## src/rtl/mem_req_arbiter_pkg.sv

```systemverilog
// Shared request/response message types for the memory request arbiter.
package mem_req_arbiter_pkg;

  localparam int unsigned MemOpaqBits = 8;

  localparam logic MEM_OP_READ  = 1'b0;
  localparam logic MEM_OP_WRITE = 1'b1;

  typedef logic [MemOpaqBits-1:0] mem_opaq_t;

  typedef struct packed {
    logic        op;
    mem_opaq_t   opaque;
    logic [31:0] addr;
    logic [31:0] data;
  } mem_req_t;

  typedef struct packed {
    logic        op;
    mem_opaq_t   opaque;
    logic [31:0] data;
  } mem_resp_t;

endpackage

```

## src/rtl/arb_id_fifo.sv

```systemverilog
// In-flight requester ID FIFO; memory answers in order, so the head owns the next response.
module arb_id_fifo #(
  parameter int unsigned p_width = 1,
  parameter int unsigned p_depth = 4
) (
  input  logic                     clk,
  input  logic                     rst,
  input  logic                     push,
  input  logic [p_width-1:0]       push_data,
  input  logic                     pop,
  output logic                     full,
  output logic                     empty,
  output logic [p_width-1:0]       head,
  output logic [$clog2(p_depth):0] count
);

  localparam int unsigned PtrW = $clog2(p_depth);

  logic [p_width-1:0] mem_q [p_depth];
  logic [PtrW-1:0]    wr_ptr_q;
  logic [PtrW-1:0]    rd_ptr_q;
  logic [PtrW:0]      count_q;
  logic               do_push;
  logic               do_pop;

  assign full    = (count_q == (PtrW + 1)'(p_depth));
  assign empty   = (count_q == '0);
  assign do_push = push && !full;
  assign do_pop  = pop && !empty;
  assign head    = mem_q[rd_ptr_q];
  assign count   = count_q;

  always_ff @(posedge clk or posedge rst) begin
    if (rst) begin
      wr_ptr_q <= '0;
      rd_ptr_q <= '0;
      count_q  <= '0;
    end else begin
      if (do_push) wr_ptr_q <= wr_ptr_q + PtrW'(1);
      if (do_pop)  rd_ptr_q <= rd_ptr_q + PtrW'(1);
      if (do_push && !do_pop) begin
        count_q <= count_q + (PtrW + 1)'(1);
      end else if (do_pop && !do_push) begin
        count_q <= count_q - (PtrW + 1)'(1);
      end
    end
  end

  // Storage needs no reset: entries are only read while counted as valid.
  always_ff @(posedge clk) begin
    if (do_push) mem_q[wr_ptr_q] <= push_data;
  end

endmodule

```

## src/rtl/mem_req_arbiter.sv

```systemverilog
// Round-robin arbiter sharing one in-order memory port among several requesters.
module mem_req_arbiter
  import mem_req_arbiter_pkg::*;
#(
  parameter int unsigned p_num_req      = 2,
  parameter int unsigned p_opaq_bits    = 8,
  parameter int unsigned p_max_inflight = 4
) (
  input  logic                              clk,
  input  logic                              rst,
  input  logic     [p_num_req-1:0]          req_val,
  output logic     [p_num_req-1:0]          req_rdy,
  input  mem_req_t [p_num_req-1:0]          req_msg,
  output logic     [p_num_req-1:0]          resp_val,
  input  logic     [p_num_req-1:0]          resp_rdy,
  output mem_resp_t                         resp_msg,
  output logic                              mem_req_val,
  input  logic                              mem_req_rdy,
  output mem_req_t                          mem_req_msg,
  input  logic                              mem_resp_val,
  output logic                              mem_resp_rdy,
  input  mem_resp_t                         mem_resp_msg,
  output logic [$clog2(p_max_inflight):0]   inflight,
  output logic                              spurious_err
);

  localparam int unsigned IdW = (p_num_req > 1) ? $clog2(p_num_req) : 1;

  if (p_opaq_bits != MemOpaqBits) begin : g_bad_opaq
    $error("p_opaq_bits must match the package opaque width");
  end
  if (p_num_req < 2 || p_num_req > 8) begin : g_bad_num_req
    $error("p_num_req must be in 2..8");
  end

  logic [IdW-1:0] ptr_q, ptr_d;
  logic [IdW-1:0] grant;
  logic [IdW:0]   idx;
  logic [IdW:0]   nxt;
  logic           found;
  logic           any_req;
  logic           req_fire;
  logic           resp_fire;
  logic           fifo_full;
  logic           fifo_empty;
  logic [IdW-1:0] fifo_head;
  logic           spurious_q;

  // First valid requester at or after ptr, wrapping mod p_num_req.
  always_comb begin
    grant = '0;
    found = 1'b0;
    idx   = '0;
    for (int k = 0; k < int'(p_num_req); k++) begin
      idx = {1'b0, ptr_q} + (IdW + 1)'(k);
      if (idx >= (IdW + 1)'(p_num_req)) idx = idx - (IdW + 1)'(p_num_req);
      if (!found && req_val[idx[IdW-1:0]]) begin
        found = 1'b1;
        grant = idx[IdW-1:0];
      end
    end
  end

  assign any_req     = |req_val;
  // Gated by rst so nothing looks ready while reset is held.
  assign mem_req_val = any_req && !fifo_full && !rst;
  assign mem_req_msg = req_msg[grant];
  assign req_fire    = mem_req_val && mem_req_rdy;

  always_comb begin
    req_rdy = '0;
    if (req_fire) req_rdy[grant] = 1'b1;
  end

  always_comb begin
    nxt   = {1'b0, grant} + (IdW + 1)'(1);
    ptr_d = ptr_q;
    if (req_fire) begin
      ptr_d = (nxt == (IdW + 1)'(p_num_req)) ? '0 : nxt[IdW-1:0];
    end
  end

  always_comb begin
    resp_val = '0;
    if (mem_resp_val && !fifo_empty) resp_val[fifo_head] = 1'b1;
  end

  assign mem_resp_rdy = !fifo_empty && resp_rdy[fifo_head];
  assign resp_fire    = mem_resp_val && mem_resp_rdy;
  assign resp_msg     = mem_resp_msg;
  assign spurious_err = spurious_q;

  always_ff @(posedge clk or posedge rst) begin
    if (rst) begin
      ptr_q      <= '0;
      spurious_q <= 1'b0;
    end else begin
      ptr_q <= ptr_d;
      if (mem_resp_val && fifo_empty) spurious_q <= 1'b1;
    end
  end

  arb_id_fifo #(
    .p_width (IdW),
    .p_depth (p_max_inflight)
  ) u_id_fifo (
    .clk       (clk),
    .rst       (rst),
    .push      (req_fire),
    .push_data (grant),
    .pop       (resp_fire),
    .full      (fifo_full),
    .empty     (fifo_empty),
    .head      (fifo_head),
    .count     (inflight)
  );

endmodule

```

## config.mk

```make
export PLATFORM = asap7
export DESIGN_NAME = mem_req_arbiter
export DESIGN_NICKNAME = d
export VERILOG_FILES = /design/src/rtl/mem_req_arbiter_pkg.sv /design/src/rtl/arb_id_fifo.sv /design/src/rtl/mem_req_arbiter.sv
export SDC_FILE = /design/constraint.sdc
export NUM_CORES = 1
export LEC_CHECK = 0
export BUFFER_PORTS_ARGS = -buffer_cell BUFx2_ASAP7_75t_R
export CAP_MARGIN = 25
export CELL_PAD_IN_SITES_DETAIL_PLACEMENT = 1
export CELL_PAD_IN_SITES_GLOBAL_PLACEMENT = 1
export CORE_MARGIN = 1.5
export CORE_UTILIZATION = 20
export CORNER = BC
export DETAILED_ROUTE_END_ITERATION = 8
export GPL_ROUTABILITY_DRIVEN = 1
export PLACE_DENSITY_LB_ADDON = 0.1
export SYNTH_ARGS = -nofsm -noshare
export SYNTH_HDL_FRONTEND = slang
export SYNTH_SLANG_ARGS = --single-unit
```

## constraint.sdc

```tcl
# times in ps, capacitances in fF
create_clock -name clk -period 210 [get_ports clk]
set_clock_uncertainty 10 [all_clocks]
set_input_delay 10.5 -clock clk [delete_from_list [all_inputs] [get_ports clk]]
set_output_delay 10.5 -clock clk [all_outputs]
set_load 0.5 [all_outputs]
```

==> metrics, run 1 <==
status finished, violations left; failing checks negative setup slack; final number of setup-violating endpoints 6; total core area 137 µm²; Pwr Density 19900 nW/µm²; vias per inst 5.75; Die W 14.9 µm; cts bufs inserted 3; IO Pins 319; hold crit path type input pin to flip-flop; Internal Pwr Total 0.000622 W; clk sinks 13; pin count of the biggest net entering global routing 67; DRC Markers 0; Die H 14.9 µm; type of origin of the critical path flip-flop; I/O Buffers 236; dpl ws 8.58 ps; Setup WS post-layout -4.63 ps; DIE AREA 221 µm²; Filler cells 950; Crit. End Element primary output; f_max 4660 MHz; post-synthesis cell count 284; total track usage 0.0696; combinational share of power 0.706; post-synthesis cell area 28.1 µm²; first-pass GRT wire length 1970 µm; Max Slew Vio Count 0; total power 0.000949 W; CTS tree done; Synth Warn # 1; FFs w/ async S/R, synth 0.692; Worst Setup Path Type flip-flop to primary output; Mean Syn Cell Area 0.0990 µm²; root buf cell BUFx4; Worst slew margin 0.850; DRT Wirelength 1350 µm; Tmin final 215 ps; Slew @ Worst Pin 48.0 ps; final hold violations 0; clk buf depth 2; Area after DPL 44.7 µm²; post-synthesis sequential area ratio 0.163; routability cong. 0.575; Rows 43; DP HPWL 1140 µm; sequential power share 0.218; final instance area 47.6 µm²; Net Sw Power 0.000327 W; area grow syn2layout 69.4%; DR WL/cell 2.29 µm; Clk pin slew, worst setup/hold paths 13 ps; period utilization 1.02; Clk pwr share 0.077; remaining global-route overflow 0; Critical Path RT 190 ps; share of layout cells above drive strength 1 0.731; max-cap violations 0; vias in the first global route 3411; worst vdd ir 0.00415 V; Worst-Skew Late Latency 37 ps; Sw Ratio 0.344; antenna viol nets, final 0; Synth Flop Type DFFASRHQNx1; H-tree depth 1; count of nets after finishing 697; Distinct cells, synth 28; Lkg Pwr 30.4 nW; Yosys reg bits 13; Initial Util 0.205; Inserted Diodes 0; crit-path max FO 5; Initial DRC Count 36; RSZ-0062 raised after global routing true; DRT Pass-1 Iters 4; DR vias 3375; CP Data Arrival Time 194 ps
[timing repair]
| action | 4_1_cts | 5_1_grt |
|---|---|---|
| resized for setup | 3 | 21 |
| pin swaps | 5 | 5 |
| cloned | 0 | 4 |
| setup buffers | 5 | 3 |
| hold buffers | 7 | 0 |
| hold endpoints to repair | 11 | 0 |
| endpoints found under the setup margin | 67 | 71 |
[per-stage QoR]
step            util  TNS [ps]  hold WS (ps)  instances
2_1_floorplan      -         0         -8.24        292
3_3_place_gp   0.326         0          11.0        564
3_5_place_dp   0.326         0          11.0        564
4_1_cts        0.336     -6.68          2.38        580
5_1_grt        0.347      -141          3.97        587
6_report       0.347     -5.54          2.75        587
[path summary, 6_finish.rpt]
path / from / to / slack, ps / cells past startpoint
min in group asynchronous: rst / u_id_fifo.rd_ptr_q[0] / 4 / 5
max in group asynchronous: rst / u_id_fifo.wr_ptr_q[1] / 173 / 5
hold / removal: mem_req_rdy / ptr_q / 3 / 4
setup / recovery: u_id_fifo.rd_ptr_q[1] / mem_resp_rdy / -5 / 6
hold reg to reg: spurious_err / spurious_err / 28 / 1
setup reg to reg: u_id_fifo.rd_ptr_q[1] / u_id_fifo.count[2] / -0.2 / 7
[kinds of logic after synthesis]
family,synth area share
flip-flops,0.163
buffers and inverters,0.173
other,0.00156
AND/OR/NAND/NOR,0.328
XOR/XNOR,0.0410
AO/OA/AOI/OAI,0.294
[placed cells by master (no fill, tap or decap), drive strengths merged, types with 5 or more instances in the layout]
cell       count
DFFASRHQN      9
AND2          79
NOR2           5
INV           12
AND3           5
XNOR2          7
AO21          80
BUF          266
TIEHI          9
NAND2          5
[registers in the layout (all words and copies together) (netlist names)]
register and flops:
spurious_err 1, ptr_q 1, u_id_fifo.mem_q 4, u_id_fifo.wr_ptr_q 2, u_id_fifo.rd_ptr_q 2, u_id_fifo.count 3
[cells in the mapped netlist (all sizes together) (2+ instances only)]
master     count  area, µm²
AND2          79       6.97
AO21          79       6.93
BUF           58       4.30
INV           12      0.554
DFFASRHQN      9       3.41
XNOR2          7       1.15
AND3           5      0.437
NAND2          5      0.496
NOR2           5      0.437
DFFHQN         4       1.17
OA21           4      0.408
OA211          3      0.350
OR2            3      0.262
AOI21          2      0.233
OAI21          2      0.233
OR4            2      0.219
[final cells by class]
| type | count | area, µm² | area share |
|---|---|---|---|
| Clock buffer | 4 | 0.379 | 0.00796 |
| Multi-Input combinational cell | 201 | 19.4 | 0.407 |
| Tie cell | 9 | 0.394 | 0.00826 |
| Sequential cell | 13 | 4.58 | 0.0961 |
| Tap cell | 86 | 2.51 | 0.0526 |
| Inverter | 12 | 0.554 | 0.0116 |
| Timing Repair Buffer | 262 | 19.8 | 0.416 |
[worst max-delay path, cell delays in order, from the launching register on]
cell         delay (ps)
DFFASRHQNx1          54
NAND2x1               8
OA211x2              31
OA21x2               20
OR2x2                17
AND2x2               14
BUFx3                12
[power by group through the flow]
stage / clock [W] / combinational (W) / sequential (W)
after CTS: 0.0000743 / 0.000648 / 0.000207
final: 0.0000729 / 0.000670 / 0.000207
after floorplan: 0 / 0.000398 / 0.000212
after global routing: 0.0000770 / 0.000707 / 0.000210
after global placement: 0 / 0.000607 / 0.000210
after detailed placement: 0 / 0.000610 / 0.000210
[per-layer routing]
| layer | GRT usage | vias to the layer above | wire [µm] |
|---|---|---|---|
| M6 | 0.00363 | 0 | 4 |
| M1 | - | 1314 | - |
| M3 | 0.115 | 288 | 503 |
| M4 | 0.0386 | 197 | 171 |
| M5 | 0.0577 | 20 | 196 |
| M7 | 0 | - | 0 |
| M2 | 0.134 | 1556 | 470 |
(Power assumes the default switching activity.)
==> run 2: changes to the inputs <==
Settings changed: CTS_CLUSTER_SIZE set to 40, PLACE_DENSITY set to 0.82, PLACE_DENSITY_LB_ADDON 0.1 to unset.
==> run 2 against run 1 <==
  * The flow still finishes with violations (negative setup slack)
  * Die area is the same
  * Flip-flop and latch count unchanged
  * Maximum frequency down 2.0%
  * First-iteration DRC count up 58%
  * Critical path depth did not move
  * Final cell count rose by 1.4%
  * Non-clock buffer count grew 9
  * Clock power is 1% lower
==> metrics, run 2 (synthesized netlist as in run 1, its figures left out) <==
status finished, violations left; failing checks negative setup slack; multi-input combinational cell area 19.1 µm²; Reg2Reg Setup Slack -0.4 ps; DR WL/cell 2.31 µm; worst vdd ir 0.00446 V; DRT Pass-1 Iters 4; Filler cells 937; max reg flops 4; reg2reg start u_id_fifo.rd_ptr_q[1]; type of origin of the critical path flip-flop; setup TNS -9.41 ps; Crit. End Element primary output; Clk pin slew, worst setup/hold paths 13 ps; share of layout cells above drive strength 1 0.737; crit-path max FO 5; first-pass GRT wire length 1910 µm; Area after DPL 44.4 µm²; antenna viol nets, final 0; commonest non-fill, non-tap cells in the layout BUFx2 (243), AO21x1 (77), AND2x2 (70); CP Data Arrival Time 198 ps; final instance area 48.9 µm²; sequential cell area 4.58 µm²; cts bufs inserted 3; I/O Buffers 236; pin count of the biggest net entering global routing 41; final hold violations 0; Lkg Pwr 31.4 nW; total power 0.00100 W; count of nets after finishing 705; total track usage 0.0664; DR vias 3521; Die H 14.9 µm; clk sinks 13; clk buf depth 2; Critical Path RT 190 ps; Worst Setup Path Type flip-flop to primary output; Slew @ Worst Pin 70.6 ps; Inserted Diodes 0; Finished Layout Cells 595; Max Slew Vio Count 0; Initial DRC Count 57; total core area 137 µm²; Rows 43; Pwr Density 20500 nW/µm²; max-cap violations 0; Crit Reg-Reg Endpoint u_id_fifo.count[2]; DP HPWL 1130 µm; vias per inst 5.92; Placed Cells 562; root buf cell BUFx4; worst r2r path cells 7; vias in the first global route 3488; DRC Markers 0; H-tree depth 1; hold crit path type input pin to async pin; Reg with most FFs u_id_fifo.mem_q; dpl ws 9.04 ps; Worst-Skew Late Latency 37 ps; commonest non-fill, non-tap cell in the layout BUFx2; remaining global-route overflow 0; f_max 4570 MHz; Worst slew margin 0.779; Initial Util 0.205; area grow syn2layout 73.8%; routability cong. 0.601; Tmin final 219 ps; Setup WS post-layout -8.96 ps; DIE AREA 221 µm²; DRT Wirelength 1370 µm; CTS tree done; RSZ-0062 raised after global routing true; Die W 14.9 µm; final number of setup-violating endpoints 2; period utilization 1.04; IO Pins 319
## run 2: repair_timing
| action | 4_1_cts | 5_1_grt |
|---|---|---|
| setup endpoints to repair | 74 | 73 |
| pin swaps | 4 | 12 |
| setup buffers | 2 | 13 |
| resized for setup | 8 | 37 |
| endpoints found under the hold margin | 11 | 0 |
| hold buffers | 7 | 0 |
| cloned | 0 | 7 |
## run 2: worst max-delay path by stage
stage / start / to / slack (ps) / cells past startpoint
floorplan: u_id_fifo.count[0] / u_id_fifo.mem_q[3] / 13 / 7
global placement: u_id_fifo.rd_ptr_q[1] / u_id_fifo.count[2] / 13 / 6
detailed placement: u_id_fifo.rd_ptr_q[1] / u_id_fifo.count[2] / 9 / 6
CTS: u_id_fifo.rd_ptr_q[1] / mem_resp_rdy / -7 / 6
global route: u_id_fifo.rd_ptr_q[1] / mem_resp_rdy / -14 / 6
finish: u_id_fifo.rd_ptr_q[1] / mem_resp_rdy / -9 / 6
## run 2: metrics by stage
step | hold slack, ps | util
final | 3.65 | 0.356
after global routing | 5.35 | 0.356
after CTS | 3.31 | 0.332
after detailed placement | 11.0 | 0.324
after global placement | 11.0 | 0.324
after floorplan | -8.24 | -
## run 2: power breakdown
| group | internal [W] | leakage (nW) | total, W | switching, W |
|---|---|---|---|---|
| Clock | 0.0000402 | 0.272 | 0.0000720 | 0.0000318 |
| Sequential | 0.000163 | 1.71 | 0.000207 | 0.0000438 |
| Combinational | 0.000455 | 29.5 | 0.000723 | 0.000268 |
| Total | 0.000659 | 31.4 | 0.00100 | 0.000344 |
## run 2: layout make-up
class	instances	area share
flip-flops and latches	13	0.0936
multi-input cells	200	0.391
repair buffers	271	0.437
inverters	12	0.0113
tie cells	9	0.00805
clock buffers	4	0.00775
well taps	86	0.0513
## run 2: metal layers
layer  wire (µm)  track usage  vias to the layer above  part of all wire
M1             -            -                     1329                 -
M2           438        0.121                     1658              0.32
M3           578        0.120                      322              0.42
M4           181       0.0363                      194              0.13
M5           164       0.0491                       18              0.12
M6             9      0.00614                        0            0.0066
M7             0            0                        -                 0
## run 2: critical path, stage by stage, from the launching register on
cell and delay (ps):
DFFASRHQNx1 54, NAND2x1 8, OA211x2 33, OA21x2 21, OR2x2 17, AND2x2 14, BUFx3 12
==> run 3: changes to the inputs <==
Settings changed: PLACE_DENSITY 0.82 to 0.92.
==> run 3 against run 2 <==
  * The run still ends with negative setup slack unresolved
  * Sequential power about the same
  * Global-route usage is 0.077 points higher
  * Sequential share of layout area increased by 0.47 points
  * Setup slack got worse by 1.2 ps
  * Flip-flop and latch count stayed put
  * Non-clock buffer count decreased by 15
  * Maximum frequency is 0.54% lower
  * Critical endpoint unchanged
==> metrics, run 3 (synthesized netlist as in run 1, its figures left out) <==
status finished, violations left; failing checks negative setup slack; Clk pin slew, worst setup/hold paths 13 ps; Buf+Inv Stages, Crit Path 1; hold crit path type input pin to async pin; total track usage 0.0672; f_max 4540 MHz; dpl ws 8.93 ps; worst-path cell chain NAND2x1 > OA211x2 > OA21x2 > OR2x2 > AND2x2 > BUFx3; Inserted Diodes 0; Slew @ Worst Pin 59.7 ps; Setup WS post-layout -10.1 ps; Initial DRC Count 62; CP Data Arrival Time 200 ps; Reg with most FFs u_id_fifo.mem_q; final core occ 0.339; final hold violations 0; vias in the first global route 3556; share of layout cells above drive strength 1 0.729; DRT Pass-1 Iters 3; remaining global-route overflow 0; DP HPWL 1150 µm; DRC Markers 0; DR WL/cell 2.27 µm; CTS tree done; pin count of the biggest net entering global routing 43; worst setup path startpoint u_id_fifo.rd_ptr_q[1]; RSZ-0062 raised after global routing true; Die H 14.9 µm; Rows 43; total core area 137 µm²; root buf cell BUFx4; worst vdd ir 0.00461 V; vias per inst 5.99; Crit. End Element primary output; IO Pins 319; DIE AREA 221 µm²; first-pass GRT wire length 1920 µm; routability cong. 0.614; Die W 14.9 µm; type of origin of the critical path flip-flop; CP peak stage delay 55 ps; Initial Util 0.205; area grow syn2layout 65.5%; DR vias 3473; cts bufs inserted 3; period utilization 1.05; setup TNS -15.6 ps; max-cap violations 0; antenna viol nets, final 0; count of nets after finishing 690; final number of setup-violating endpoints 5; clk buf depth 2; clk sinks 13; H-tree depth 1; Pwr Density 20100 nW/µm²; Max Slew Vio Count 0; Critical Path RT 190 ps; total power 0.000937 W; Lkg Pwr 29.3 nW; I/O Buffers 236; commonest non-fill, non-tap cell in the layout BUFx2; Worst slew margin 0.814; DRT Wirelength 1310 µm; commonest non-fill, non-tap cells in the layout BUFx2 (243), AO21x1 (77), AND2x2 (75); Worst-Skew Late Latency 37 ps; crit-path max FO 5; Tmin final 220 ps; Worst path top cell family by delay flip-flops; slowest CP cell DFFASRHQNx1; max reg flops 4; reg2reg start u_id_fifo.rd_ptr_q[1]; Worst Setup Path Type flip-flop to primary output
[run 3: cell types whose count changed in the layout (fill, tap and decap cells not counted), sizes merged]
cell  before  now
BUF      275  260
[run 3: final timing paths]
path | cells past startpoint | to | slack, ps
max in group asynchronous | 5 | u_id_fifo.rd_ptr_q[0] | 174
hold reg to reg | 1 | spurious_err | 29
setup reg to reg | 7 | u_id_fifo.count[2] | -3
hold / removal | 5 | spurious_err | 4
setup / recovery | 6 | mem_resp_rdy | -10
min in group clk | 4 | ptr_q | 4
[run 3: worst min-delay path, delay by kind of cell]
family | cells | cell delay [ps]
buffers and inverters | 5 | 62
[run 3: metal layers]
layer / vias to the layer above / wire, µm / part of all wire / GRT usage
M7: - / 0 / 0 / 0
M6: 2 / 7 / 0.0053 / 0.00418
M5: 14 / 183 / 0.14 / 0.0542
M4: 191 / 182 / 0.14 / 0.0393
M3: 313 / 535 / 0.41 / 0.119
M2: 1656 / 405 / 0.31 / 0.120
M1: 1297 / - / - / -
[run 3: power breakdown]
group,internal [W],total [W],switching [W],leakage [nW]
sequential,0.000163,0.000208,0.0000443,1.71
clock,0.0000403,0.0000734,0.0000332,0.272
combinational,0.000403,0.000656,0.000253,27.3
[run 3: final cells by class]
cell class                 count  area, µm²
fill                         926       90.7
timing repair buffer         256       19.3
sequential                    13       4.58
multi-input combinational    200       18.8
inverter                      12      0.554
tie                            9      0.394
clock buffer                   4      0.379
tap                           86       2.51
[run 3: stage by stage]
stage               instances  hold WS [ps]  area (µm²)
CTS                       576          2.82        45.8
finish                    580          3.93        46.6
global route              580          3.98        46.6
global placement          562          11.0        44.5
floorplan                 292         -8.24        28.5
detailed placement        562          11.0        44.5
[run 3: what timing repair did]
item                                    in CTS  in global routing
setup buffers                                3                  3
gates resized for setup                      5                 11
pin swaps                                    4                  8
endpoints found under the setup margin      67                 61
endpoints found under the hold margin       11                  0
gates cloned                                 0                  1
hold buffers                                 7                  0
